===== config.mk =====
export PLATFORM = ihp-sg13g2
export DESIGN_NAME = dac_sample_scheduler
export DESIGN_NICKNAME = d
export VERILOG_FILES = /design/src/rtl/dac_sample_scheduler.sv
export SDC_FILE = /design/constraint.sdc
export NUM_CORES = 1
export LEC_CHECK = 0
export BUFFER_PORTS_ARGS = -buffer_cell sg13g2_buf_4
export CAP_MARGIN = 30
export CORE_MARGIN = 17
export CORE_UTILIZATION = 32
export DETAILED_ROUTE_END_ITERATION = 10
export SYNTH_ARGS = -nofsm -noshare
export SYNTH_HDL_FRONTEND = slang
export SYNTH_SLANG_ARGS = --single-unit

===== constraint.sdc =====
create_clock -name clk -period 6.4 [get_ports clk]
set_input_delay 1.28 -clock clk [delete_from_list [all_inputs] [get_ports clk]]
set_output_delay 1.28 -clock clk [all_outputs]
set_load 0.01 [all_outputs]

===== src/rtl/dac_sample_scheduler.sv =====
// Paced sample source for the LTC1667 write interface: buffers samples in a FIFO and
// issues one single-cycle start per sample-period tick, tracking underruns and missed ticks.
module dac_sample_scheduler #(
  parameter int DEPTH    = 16,
  parameter int PERIOD_W = 16,
  parameter int CNT_W    = 16
) (
  input  logic                         clk,
  input  logic                         reset,
  input  logic                         enable,
  input  logic [PERIOD_W-1:0]          period,
  input  logic                         s_valid,
  input  logic [13:0]                  s_data,
  output logic                         s_ready,
  input  logic                         dac_busy,
  output logic                         dac_start,
  output logic [13:0]                  dac_data,
  output logic [$clog2(DEPTH+1)-1:0]   fifo_level,
  output logic                         underrun,
  output logic [CNT_W-1:0]             underrun_count,
  output logic [CNT_W-1:0]             missed_count
);

  localparam int PTR_W = $clog2(DEPTH);
  localparam int LVL_W = $clog2(DEPTH + 1);

  logic [13:0]         mem_q [DEPTH];
  logic [PTR_W-1:0]    wr_ptr_q, wr_ptr_d;
  logic [PTR_W-1:0]    rd_ptr_q, rd_ptr_d;
  logic [LVL_W-1:0]    level_q, level_d;
  logic [PERIOD_W-1:0] cnt_q, cnt_d;
  logic                pending_q, pending_d;
  logic                dac_start_q, dac_start_d;
  logic [13:0]         dac_data_q, dac_data_d;
  logic                underrun_q, underrun_d;
  logic [CNT_W-1:0]    underrun_count_q, underrun_count_d;
  logic [CNT_W-1:0]    missed_count_q, missed_count_d;

  logic                push, pop, empty, full, tick, tick_ne, can_issue;
  logic [PERIOD_W-1:0] p_m1;

  always_comb begin
    full      = (level_q == LVL_W'(DEPTH));
    empty     = (level_q == '0);
    push      = s_valid && !full;
    // A period of 0 behaves as 1; >= keeps the counter from wrapping when period shrinks.
    p_m1      = (period == '0) ? '0 : period - PERIOD_W'(1);
    tick      = enable && (cnt_q >= p_m1);
    tick_ne   = tick && !empty;
    can_issue = !dac_busy && !dac_start_q;
    pop       = enable && (pending_q || tick_ne) && can_issue && !empty;
  end

  always_comb begin
    cnt_d            = cnt_q;
    pending_d        = pending_q;
    dac_start_d      = 1'b0;
    dac_data_d       = dac_data_q;
    underrun_d       = 1'b0;
    underrun_count_d = underrun_count_q;
    missed_count_d   = missed_count_q;
    wr_ptr_d         = wr_ptr_q;
    rd_ptr_d         = rd_ptr_q;
    level_d          = level_q;

    if (!enable) begin
      cnt_d = '0;
    end else if (tick) begin
      cnt_d = '0;
    end else begin
      cnt_d = cnt_q + PERIOD_W'(1);
    end

    if (tick && empty) begin
      underrun_d = 1'b1;
      if (underrun_count_q != '1) underrun_count_d = underrun_count_q + CNT_W'(1);
    end
    if (tick_ne && pending_q) begin
      if (missed_count_q != '1) missed_count_d = missed_count_q + CNT_W'(1);
    end

    if (!enable) begin
      pending_d = 1'b0;
    end else if (pop) begin
      pending_d = 1'b0;
    end else if (tick_ne) begin
      pending_d = 1'b1;
    end

    if (pop) begin
      dac_start_d = 1'b1;
      dac_data_d  = mem_q[rd_ptr_q];
      rd_ptr_d    = rd_ptr_q + PTR_W'(1);
    end
    if (push) wr_ptr_d = wr_ptr_q + PTR_W'(1);

    case ({push, pop})
      2'b10:   level_d = level_q + LVL_W'(1);
      2'b01:   level_d = level_q - LVL_W'(1);
      default: level_d = level_q;
    endcase
  end

  always_ff @(posedge clk) begin
    if (reset) begin
      wr_ptr_q         <= '0;
      rd_ptr_q         <= '0;
      level_q          <= '0;
      cnt_q            <= '0;
      pending_q        <= 1'b0;
      dac_start_q      <= 1'b0;
      dac_data_q       <= '0;
      underrun_q       <= 1'b0;
      underrun_count_q <= '0;
      missed_count_q   <= '0;
    end else begin
      wr_ptr_q         <= wr_ptr_d;
      rd_ptr_q         <= rd_ptr_d;
      level_q          <= level_d;
      cnt_q            <= cnt_d;
      pending_q        <= pending_d;
      dac_start_q      <= dac_start_d;
      dac_data_q       <= dac_data_d;
      underrun_q       <= underrun_d;
      underrun_count_q <= underrun_count_d;
      missed_count_q   <= missed_count_d;
    end
  end

  // Storage needs no reset; the pointers define what is valid.
  always_ff @(posedge clk) begin
    if (!reset && push) mem_q[wr_ptr_q] <= s_data;
  end

  assign s_ready        = !full;
  assign dac_start      = dac_start_q;
  assign dac_data       = dac_data_q;
  assign fifo_level     = level_q;
  assign underrun       = underrun_q;
  assign underrun_count = underrun_count_q;
  assign missed_count   = missed_count_q;

endmodule


After elaboration in Yosys (flattened, before gate mapping)
Memory sizes are Yosys's and may differ from the RTL's. A register that Yosys moved wholly into a read port is not among the register bits. Index checks and enable logic that the tools add are counted.

Bits in registers: 64. Bits in latches: 0. RAM bits: 224. Bits in read-only memories: 0. Input bits: 35. Logic and storage cells: 54. Memories: 1.

$add $sub $neg: 8. $mul: 0. Div/mod/pow operators: 0. Order comparisons: 1. Eq/ne operators: 5. Shift-type cells: 0. Mux-type cells: 6. Bitwise logic cells: 1. Reductions and logical operators: 23.

Memories: mem_q (words 16, bits a word 14, read ports 1, clocked after Yosys merged registers in 1, write ports 1, line 27) `logic [13:0] mem_q [DEPTH];`.

Operators by type and width (number): adder 16 x 1 -> 16 bit, second input constant (3); != test 16 bit, second input constant (2); >= comparator 16 bit (1); zero test 16 bit (1); two-way mux 16 bit (1); subtractor 16 x 1 -> 16 bit, second input constant (1); logical AND 1 bit (10); one-hot mux 5 bit (2 select lines) (1); adder 4 x 1 -> 4 bit, second input constant (2); OR reduction 3 bit (2); adder 5 x 1 -> 5 bit, second input constant (1); == test 5 bit, second input constant (1); zero test 1 bit (5); zero test 5 bit (1); subtractor 5 x 1 -> 5 bit, second input constant (1); two-way mux 1 bit (4); AND reduction 2 bit (2); == test 2 x 1 -> 1 bit, second input constant (1); == test 2 bit, second input constant (1); nonzero test 2 bit (1); logical OR 1 bit (1); inverter 1 bit (1).

Longest topological paths before layout
Gate-level depths: netlist of run 1.

Depth after elaboration: 11. Gate-level depth with buffers: 14.

Worst setup path before layout of run 1
No wires, ideal clock.

Path type: input port to flip-flop. Start point: input period[6]. End point: register underrun_count_q[7], in the netlist underrun_count[7]. Setup time: 0.122 ns. Arrival time: 2.815 ns. Slack: 3.463 ns. Stages on the path: 13. Path buffers: 3. Path through: buf_8 nor4_2 nand3_1 buf_4 mux2_1 a22oi_1 and4_1 o21ai_1 nand3_1 a21oi_2 buf_8 nor2b_1 mux2_1.

Word-level cells in the longest chain between the ends: 6. Elaborated cells between the ends (all ways): 7. Those cells by class: add/sub: 1; order compare: 1; mux: 1; reduce/logical: 4.

Ends and longest elaborated chain: start: declaration (line 11) `input logic [PERIOD_W-1:0] period,`; subtractor 16 x 1 -> 16 bit or zero test 16 bit (tied branches) (line 47) `p_m1 = (period == '0) ? '0 : period - PERIOD_W'(1);`; two-way mux 16 bit (*) (line 47); >= comparator 16 bit (*) (line 48) `tick = enable && (cnt_q >= p_m1);`; logical AND 1 bit (*) (line 48); logical AND 1 bit (*) (line 74) `if (tick && empty) begin`; AND reduction 2 bit (no source line) (*); end signal: assignment (line 125) `underrun_count_q <= underrun_count_d;`; end: declaration (line 36) `logic [CNT_W-1:0] underrun_count_q, underrun_count_d;`.

Every way passes the cells marked *; elsewhere a longest branch is shown, timed or not. A chain may end at the register's enable or synchronous reset.

Worst setup path in the final report of run 1
Start point: input period[4]. End point: register cnt_q[5].

Word-level cells in the longest chain between the ends: 5. Elaborated cells between the ends (all ways): 6. Those cells by class: add/sub: 1; order compare: 1; mux: 1; reduce/logical: 3.

Ends and longest elaborated chain: subtractor 16 x 1 -> 16 bit or zero test 16 bit (tied branches) (line 47); two-way mux 16 bit (*) (line 47); >= comparator 16 bit (*) (line 48); logical AND 1 bit (*) (line 48); OR reduction 3 bit (no source line) (*); end signal: assignment (line 120) `cnt_q <= cnt_d;`; end: declaration (line 31) `logic [PERIOD_W-1:0] cnt_q, cnt_d;`.

Marked as above.

==> results of run 1 <==
-- metrics by stage --
step	utilization [%]	cell area, µm²	power (mW)
6_report	39.06	32640	4.649
3_3_place_gp	36.39	30410	2.977
3_5_place_dp	36.39	30410	2.984
2_1_floorplan	-	29400	2.923
4_1_cts	39.06	32640	4.671
5_1_grt	39.06	32640	4.773
-- final timing paths --
check	slack (ns)	endpoint	from
worst max-delay path	3.10	cnt_q[5]	period[4]
worst min-delay path	0.30	dac_data[8]	dac_data[8]
worst max register to register	3.84	mem_q[13][7]	fifo_level[0]
worst min register to register	0.30	dac_data[8]	dac_data[8]
-- final cells by class --
| cell class | instances | share of cell area (%) |
|---|---|---|
| Clock buffer | 49 | 6.809 |
| Clock inverter | 1 | 0.02223 |
| Inverter | 43 | 0.7171 |
| Multi-Input combinational cell | 741 | 34.32 |
| Sequential cell | 302 | 45.33 |
| Tie cell | 302 | 6.715 |
| Timing Repair Buffer | 186 | 6.092 |
-- routing by layer --
metal | vias to the layer above | track usage (%)
Metal5 | - | 0
Metal4 | 0 | 0.09199
Metal2 | 4366 | 13.95
Metal3 | 123 | 10.32
Metal1 | 5115 | -
-- cell usage after synthesis (all sizes together) --
master	n	share of area, %
dfrbpq	302	54
nand2b	15	0.52
or2	6	0.20
xnor2	26	1.4
nand3	42	1.4
nor2	74	2.1
and4	6	0.32
a21o	15	0.70
nor4	11	0.56
mux2	240	16
a221oi	5	0.27
or4	1	0.053
or3	3	0.14
and2	15	0.51
a22oi	7	0.28
and3	4	0.19
nand3b	4	0.19
mux4	70	9.8
nor3	15	0.55
nand2	59	1.6
inv	43	0.86
xor2	9	0.48
tiehi	1	0.027
nand4	14	0.56
nor2b	23	0.78
o21ai	24	0.80
a21oi	53	1.8
buf	110	3.6
-- state kept, by name, summed over array words and instances (netlist names), 4 cells and up --
signal	cells
cnt_q	16
underrun_count	16
mem_q	224
fifo_level	5
dac_data	14
missed_count	16
wr_ptr_q	4
rd_ptr_q	4
-- critical path, delay by kind of cell --
family	cells	cell delay (ns)
and+or+nand+nor	6	1.10
muxes	1	0.20
buffers and inverters	3	0.48
AOI/OAI and AO/OA	3	0.38
-- power groups by stage --
stage	clock, mW	sequential (mW)	combinational (mW)
detailed placement	0	2.77	0.209
global placement	0	2.77	0.205
global route	1.78	2.76	0.235
finish	1.68	2.75	0.212
CTS	1.70	2.75	0.212
floorplan	0	2.76	0.165
-- kinds of logic (layout without fill, tap and decap cells) --
family	Yosys count	after routing	share of synthesized area, %
xor+xnor	35	35	1.867
buf+inv	153	279	4.441
simple gates	292	292	9.661
compound gates	104	104	3.833
flops	302	302	54.37
mux	310	310	25.80
other cells	1	302	0.02667
==> impl_metrics.yaml, run 1 <==
status:
  status: "completed"
worst_setup_path:
  crit_chain: "buf_4, nor4_2, nand3_1, mux2_1, a22oi_1, and4_1, o21ai_1, nand2_1, o21ai_1, or2_1, buf_1, buf_1, nor2_1"
  start_kind: "input port"
  crit_arrival_ns: 3.45
  cpMaxStageDelayCell: "nand3_1"
  required_ns: 6.55
  crit_path_max_incr_delay_ns: 0.33
  critical_path_class: "in -> reg"
  reg2reg_depth: 10
  critPathMaxFanout: 8
  end_kind: "flip-flop"
cells_and_area:
  final_cell_mix: "dfrbpq_1 (302), tiehi (302), mux2_1 (240)"
  n_fill_cell: 4927
  fin_cells: 1624
  final_nets: 1658
  n_antenna_cell: 0
  syn_to_final_growth_pct: 19.95
  drive_gt1_share_pct: 9.729
  multiInputGateArea_mm2: 0.01120
  seqCellArea_mm2: 0.01479
pwr:
  sw_frac_of_total_pct: 15.05
  switchingPower_mw: 0.6998
  vdd_drop_max_mv: 1.371
  p_comb_share_pct: 4.6
  p_int_mw: 3.946
  pwr-share-clk_pct: 36.2
  p_seq_share_pct: 59.2
  power_density_mw_per_mm2: 142.4
  leakage_nw: 3396
sta:
  fin_hold_ws_ns: 0.2984
  fmax_mhz: 303.1
  layout_worst_path_cycle_share_pct: 51.55
  min_period_ns: 3.299
  drv_slew: 0
  tightestPinTransition_ns: 0.9189
  drv_fanout: 0
  setup_viol: 0
  fin_tns_setup_ns: 0
  rsz0062_at_grt: "no"
  slew_headroom_pct: 63.35
  skew_ns: 0.007813
  setup_slack_ns: 3.101
  final_hold_viol_count: 0
global_route:
  grt_usage_pct: 6.004
  grt_pass1_wl_mm: 74.93
  first_global_vias: 10270
  grt.overflow.total: 0
  antenna_found_initial: 0
  grt_max_degree: 9
placed_design:
  placedCellCount: 1574
  place.gp.congestion: 0.4686
  numPortBuffers: 88
  post-dp-hpwl_mm: 36.62
  place_ws_ns: 2.811
clocking:
  tritoncts: "done"
  postCtsHoldBufs: 0
  cts.repair.resized: 0
  cts_max_path_buffers: 3
  htree_levels: 3
  cts_num_sinks: 302
  clockRootBuffer: "buf_16"
  cts_setup_buffers: 0
  cts_buffers: 47
  clk_pin_slew_ns: 0.03
  clock_latency_ns: 0.27
yosys:
  yosysUniqueCellTypes: 40
  ys_ff_latch: 302
  yosysWarnings: 1
  syn_inst: 1197
  syn_area_mm2: 0.02721
  avgSynthCellArea_um2: 22.73
  ys_seq_area_share_pct: 54.37
detailed_routing:
  postRouteAntennaNets: 0
  vias_per_cell: 5.914
  drt-total-wl_mm: 48.94
  drtPass1Iterations: 4
  wl_metal2_mm: 25.22
  dr_wl_metal3_mm: 23.08
  top_layer_used: "Metal4"
  via_count: 9604
  drc_errors: 0
  metal4_length_um: 651
  wl_per_cell_um: 30.14
  first_iter_violations: 311
hold_path:
  hold_depth: 2
  holdCritPathClass: "reg -> reg"
die:
  die_w_um: 325.6
  coreArea_mm2: 0.08356
  start_util_pct: 32.56
  taps: 0
  fp.dieH_um: 325.6
  die_area_mm2: 0.1060
  ios: 89
  rows: 76
run:
  cap_violations: 0
(Power assumes the default switching activity.)
==> run 2: changes to the inputs <==
--- a/config.mk
+++ b/config.mk
@@ -5,6 +5,7 @@
 export SDC_FILE = /design/constraint.sdc
 export NUM_CORES = 1
 export LEC_CHECK = 0
+export ABC_AREA = 1
 export BUFFER_PORTS_ARGS = -buffer_cell sg13g2_buf_4
 export CAP_MARGIN = 30
 export CORE_MARGIN = 17
==> constraint.sdc (replaced) <==
create_clock -name clk -period 2.8 [get_ports clk]
set_input_delay 0.56 -clock clk [delete_from_list [all_inputs] [get_ports clk]]
set_output_delay 0.56 -clock clk [all_outputs]
set_load 0.01 [all_outputs]
==> run 2 against run 1 <==
  * Non-clock buffer count is 109 higher
  * Die area is 3.4% lower
  * Largest cell class unchanged
  * Clock skew rose by 0.0012 ns
  * Critical path depth up 15
  * Critical path type unchanged
==> impl_metrics.yaml, run 2 <==
cells_and_area:
  mostFrequentLayoutCell: "nand2_1"
  n_fill_cell: 5007
  regMostFlops: "mem_q"
  n_antenna_cell: 0
  drive_gt1_share_pct: 9.124
  syn_to_final_growth_pct: 24.75
  final_cell_mix: "nand2_1 (339), dfrbpq_1 (302), tiehi (302)"
  fin_cells: 2192
  final_nets: 2226
  largest_register_ffs: 224
die:
  coreArea_mm2: 0.08097
  ios: 89
  die_w_um: 320.1
  start_util_pct: 32.35
  die_area_mm2: 0.1025
  taps: 0
  fp.dieH_um: 320.1
  rows: 75
pwr:
  power_density_mw_per_mm2: 324.2
  pwr-share-clk_pct: 36.4
  leakage_nw: 3185
  vdd_drop_max_mv: 5.938
  p_comb_share_pct: 4.4
  sw_frac_of_total_pct: 15.73
  switchingPower_mw: 1.666
  p_int_mw: 8.922
  p_seq_share_pct: 59.2
worst_setup_path:
  start_kind: "input port"
  cpMaxStageDelayCell: "nand4_1"
  required_ns: 2.93
  cpMostUsedCell: "nand2_2"
  crit_path_max_incr_delay_ns: 0.16
  crit_arrival_ns: 2.71
  critical_path_class: "in -> reg"
  critPathMaxFanout: 8
  end_kind: "flip-flop"
hold_path:
  holdCritPathClass: "reg -> reg"
yosys:
  ys_seq_area_share_pct: 56.49
  syn_area_mm2: 0.02619
  netlist.top_cell.by_area: "dfrbpq_1"
  synthTopCellsByArea: "dfrbpq_1 (56%), o21ai_1 (9.5%), nand2_1 (9.4%)"
  avgSynthCellArea_um2: 15.79
  ys_ff_latch: 302
  syn_inst: 1659
  yosysWarnings: 1
  synth-main-ff-cell: "dfrbpq_1"
  synth_top_area_share_pct: 56.49
  yosysUniqueCellTypes: 32
  synth_common_cells: "nand2_1 (341), dfrbpq_1 (302), o21ai_1 (273), nor2_1 (115), buf_1 (109)"
  synth.most_common_cell: "nand2_1"
clocking:
  cts_buffers: 47
  clock_latency_ns: 0.27
  postCtsHoldBufs: 0
  htree_levels: 3
  cts_max_path_buffers: 3
  tritoncts: "done"
  cts_num_sinks: 302
  clk_pin_slew_ns: 0.02
  clockRootBuffer: "buf_16"
detailed_routing:
  vias_per_cell: 5.650
  drtPass1Iterations: 5
  wl_per_cell_um: 24.92
  postRouteAntennaNets: 0
  via_count: 12390
  drc_errors: 0
  first_iter_violations: 518
  drt-total-wl_mm: 54.63
global_route:
  first_global_vias: 12790
  antenna_found_initial: 0
  grt_usage_pct: 6.930
  grt_pass1_wl_mm: 85.41
  grt_max_degree: 9
  grt.overflow.total: 0
run:
  cap_violations: 0
placed_design:
  numPortBuffers: 88
  post-dp-hpwl_mm: 41.60
  place_ws_ns: -0.08671
  place.gp.congestion: 0.4621
  placedCellCount: 2138
sta:
  final_hold_viol_count: 0
  fin_tns_setup_ns: 0
  slew_headroom_pct: 82.43
  setup_slack_ns: 0.2221
  drv_fanout: 0
  fmax_mhz: 387.9
  layout_worst_path_cycle_share_pct: 92.07
  setup_viol: 0
  tightestPinTransition_ns: 0.4405
  drv_slew: 0
  skew_ns: 0.009012
  min_period_ns: 2.578
  fin_hold_ws_ns: 0.2867
status:
  status: "completed"
[run 2: cell types whose count changed after synthesis, sizes merged, moves of 39 or more]
cell / before / now
nor3: 15 / 54
nand3: 42 / 89
mux4: 70 / 0
nand2b: 15 / 73
nor2: 74 / 127
nand2: 59 / 356
mux2: 240 / 5
inv: 43 / 84
o21ai: 24 / 273
[run 2: path summary, 6_finish.rpt]
path                       from             to  slack (ns)  cells after the start
setup reg to reg  fifo_level[2]  mem_q[14][10]        0.49                     12
setup / recovery      period[1]  fifo_level[3]        0.22                     28
hold reg to reg    mem_q[1][13]   mem_q[1][13]        0.29                      2
hold / removal     mem_q[1][13]   mem_q[1][13]        0.29                      2
[run 2: final cells by class]
class / instances / area, µm² / share of cell area, %
clock buffer: 49 / 2223 / 6.803
multi-input combinational: 1159 / 10120 / 30.96
inverter: 84 / 464.5 / 1.422
sequential: 302 / 14790 / 45.28
tie: 302 / 2192 / 6.709
timing repair buffer: 295 / 2876 / 8.802
clock inverter: 1 / 7.258 / 0.02221
[run 2: per-stage QoR]
| stage | util (%) | area (µm²) | power, mW |
|---|---|---|---|
| floorplan | - | 28380 | 6.610 |
| global placement | 37.52 | 30380 | 6.750 |
| detailed placement | 37.52 | 30380 | 6.770 |
| CTS | 40.28 | 32610 | 10.63 |
| global route | 40.35 | 32670 | 10.87 |
| finish | 40.35 | 32670 | 10.59 |
[run 2: what timing repair did]
action                     4_1_cts  5_1_grt
gates resized for setup          0        6
setup buffers                    0        4
setup endpoints to repair        0       18
[run 2: worst max-delay path, delay by kind of cell]
kind          cells  cell delay [ns]
simple gates     22             1.69
xor+xnor          1             0.10
buf+inv           5             0.35
[run 2: power groups by stage]
stage,Combinational (mW),Sequential (mW),Clock [mW]
after floorplan,0.322,6.29,0
after global placement,0.440,6.31,0
after detailed placement,0.454,6.32,0
after CTS,0.457,6.27,3.90
after global routing,0.526,6.29,4.05
final,0.464,6.27,3.85
[run 2: cell families after synthesis]
family / after synthesis / share of synthesized area, %
and+or+nand+nor: 741 / 22.88
xor gates and xnor gates: 16 / 0.8868
DFF: 302 / 56.49
other: 1 / 0.02771
buffers and inverters: 197 / 4.974
AOI/OAI and AO/OA: 397 / 14.40
muxes: 5 / 0.3464
[run 2: routing by layer]
metal	up-vias	wire length, µm	GRT usage (%)
Metal5	-	0	0
Metal4	0	1155	0.01661
Metal3	172	25520	11.88
Metal2	5707	27960	16.21
Metal1	6506	-	-
==> run 3: changes to the inputs <==
--- a/config.mk
+++ b/config.mk
@@ -8,9 +8,10 @@
 export ABC_AREA = 1
 export BUFFER_PORTS_ARGS = -buffer_cell sg13g2_buf_4
 export CAP_MARGIN = 30
-export CORE_MARGIN = 17
+export CORE_MARGIN = 20
 export CORE_UTILIZATION = 32
 export DETAILED_ROUTE_END_ITERATION = 10
+export RECOVER_POWER = 100
 export SYNTH_ARGS = -nofsm -noshare
 export SYNTH_HDL_FRONTEND = slang
 export SYNTH_SLANG_ARGS = --single-unit
==> run 3 against run 2 <==
  * Clock power about the same
  * Worst setup slack worse by 0.082 ns
  * Total power about the same
  * Global-route usage down 0.37 points
  * Critical path type unchanged
==> impl_metrics.yaml, run 3 (synthesized netlist as in run 2, its figures left out) <==
status:
  status: "completed"
detailed_routing:
  wl_metal2_mm: 27.20
  wl_per_cell_um: 24.63
  vias_per_cell: 5.681
  dr_wl_metal3_mm: 25.34
  drtPass1Iterations: 5
  metal4_length_mm: 1.387
  drt-total-wl_mm: 53.94
  top_layer_used: "Metal5"
  first_iter_violations: 460
  drc_errors: 0
  postRouteAntennaNets: 0
  via_count: 12440
worst_setup_path:
  critical_path_class: "in -> reg"
  crit_arrival_ns: 2.82
  critPathMaxFanout: 4
  end_kind: "flip-flop"
  cpMaxStageDelayCell: "nand3_1"
  cpMostUsedCell: "nand2_2"
  required_ns: 2.96
  regToRegSetupSlack_ns: 0.49
  crit_family: "simple AND/OR/NAND/NOR gates"
  start_kind: "input port"
  cp.buffers_inverters: 3
  crit_path_max_incr_delay_ns: 0.18
global_route:
  antenna_found_initial: 0
  grt_max_degree: 9
  grt_usage_pct: 6.561
  first_global_vias: 12570
  grt.overflow.total: 0
  grt_pass1_wl_mm: 84.01
pwr:
  total_power_mw: 10.58
  vdd_drop_max_mv: 4.750
  leakage_nw: 3126
  power_density_mw_per_mm2: 326.3
sta:
  drv_slew: 0
  fin_hold_ws_ns: 0.2867
  skew_ns: 0.01019
  fmax_mhz: 375.9
  layout_worst_path_cycle_share_pct: 95.01
  final_hold_viol_count: 0
  fin_tns_setup_ns: 0
  min_period_ns: 2.660
  drv_fanout: 0
  tightestPinTransition_ns: 0.4471
  slew_headroom_pct: 82.17
  setup_viol: 0
cells_and_area:
  mostFrequentLayoutCell: "nand2_1"
  drive_gt1_share_pct: 6.438
  syn_to_final_growth_pct: 23.83
  regMostFlops: "mem_q"
  final_util_pct: 40.60
  n_fill_cell: 4917
  final_nets: 2224
  n_antenna_cell: 0
  final_cell_mix: "nand2_1 (339), dfrbpq_1 (302), tiehi (302)"
  largest_register_ffs: 224
  fin_cells: 2190
hold_path:
  holdCritPathClass: "reg -> reg"
clocking:
  clock_latency_ns: 0.27
  htree_levels: 3
  cts_num_sinks: 302
  cts_max_path_buffers: 3
  tritoncts: "done"
  clockRootBuffer: "buf_16"
  cts_buffers: 47
  clk_pin_slew_ns: 0.03
die:
  taps: 0
  start_util_pct: 32.78
  die_w_um: 326.1
  rows: 74
  die_area_mm2: 0.1063
  fp.dieH_um: 326.1
  coreArea_mm2: 0.07989
  ios: 89
run:
  cap_violations: 0
placed_design:
  placedCellCount: 2134
  post-dp-hpwl_mm: 41.15
  numPortBuffers: 88
  place.gp.congestion: 0.4990
[run 3: changes by cell type in the layout (fill, tap and decap cells not counted), sizes merged]
cell,delta
buf,-29
dlygate4sd2,+27
[run 3: through the flow]
step                      setup slack, ns  instance area, µm²
after floorplan                    0.1165               28380
after global placement            0.03741               30350
after detailed placement         -0.09139               30350
after CTS                          0.2150               32580
after global routing             -0.05931               32430
final                              0.1396               32430
[run 3: final cells by class]
class,count,area (µm²),area share (%)
tie cells,302,2192,6.758
inverters,84,464.5,1.432
repair buffers,293,2647,8.162
clock inverters,1,7.258,0.02238
flip-flops and latches,302,14790,45.62
multi-input cells,1159,10100,31.16
clock buffers,49,2223,6.853
[run 3: final timing paths]
path                                       to  cells past startpoint           from
worst max-delay path            fifo_level[4]                     28      period[1]
worst min-delay path            mem_q[12][13]                      2  mem_q[12][13]
worst max register to register  mem_q[13][12]                     12  fifo_level[1]
worst min register to register  mem_q[12][13]                      2  mem_q[12][13]
[run 3: tightest hold or removal path, delay by kind of cell, from the launching register on]
family / cells / cell delay (ns)
compound gates: 1 / 0.04
flops: 1 / 0.17
simple gates: 1 / 0.04
[run 3: metal layers]
layer	up-vias	global-route usage, %
Metal1	6516	-
Metal3	213	11.36
Metal5	-	0
Metal4	2	0.03583
Metal2	5711	15.20
[run 3: power breakdown]
| part | internal (mW) | total, mW | switching (mW) |
|---|---|---|---|
| sequential | 6.19 | 6.27 | 0.0825 |
| combinational | 0.187 | 0.460 | 0.273 |
| clock | 2.55 | 3.85 | 1.30 |
[run 3: timing repair]
action	4_1_cts	5_1_grt
setup buffers	0	6
endpoints found under the hold margin	0	0
endpoints found under the setup margin	0	9
hold buffers	0	0
gates resized for setup	0	5
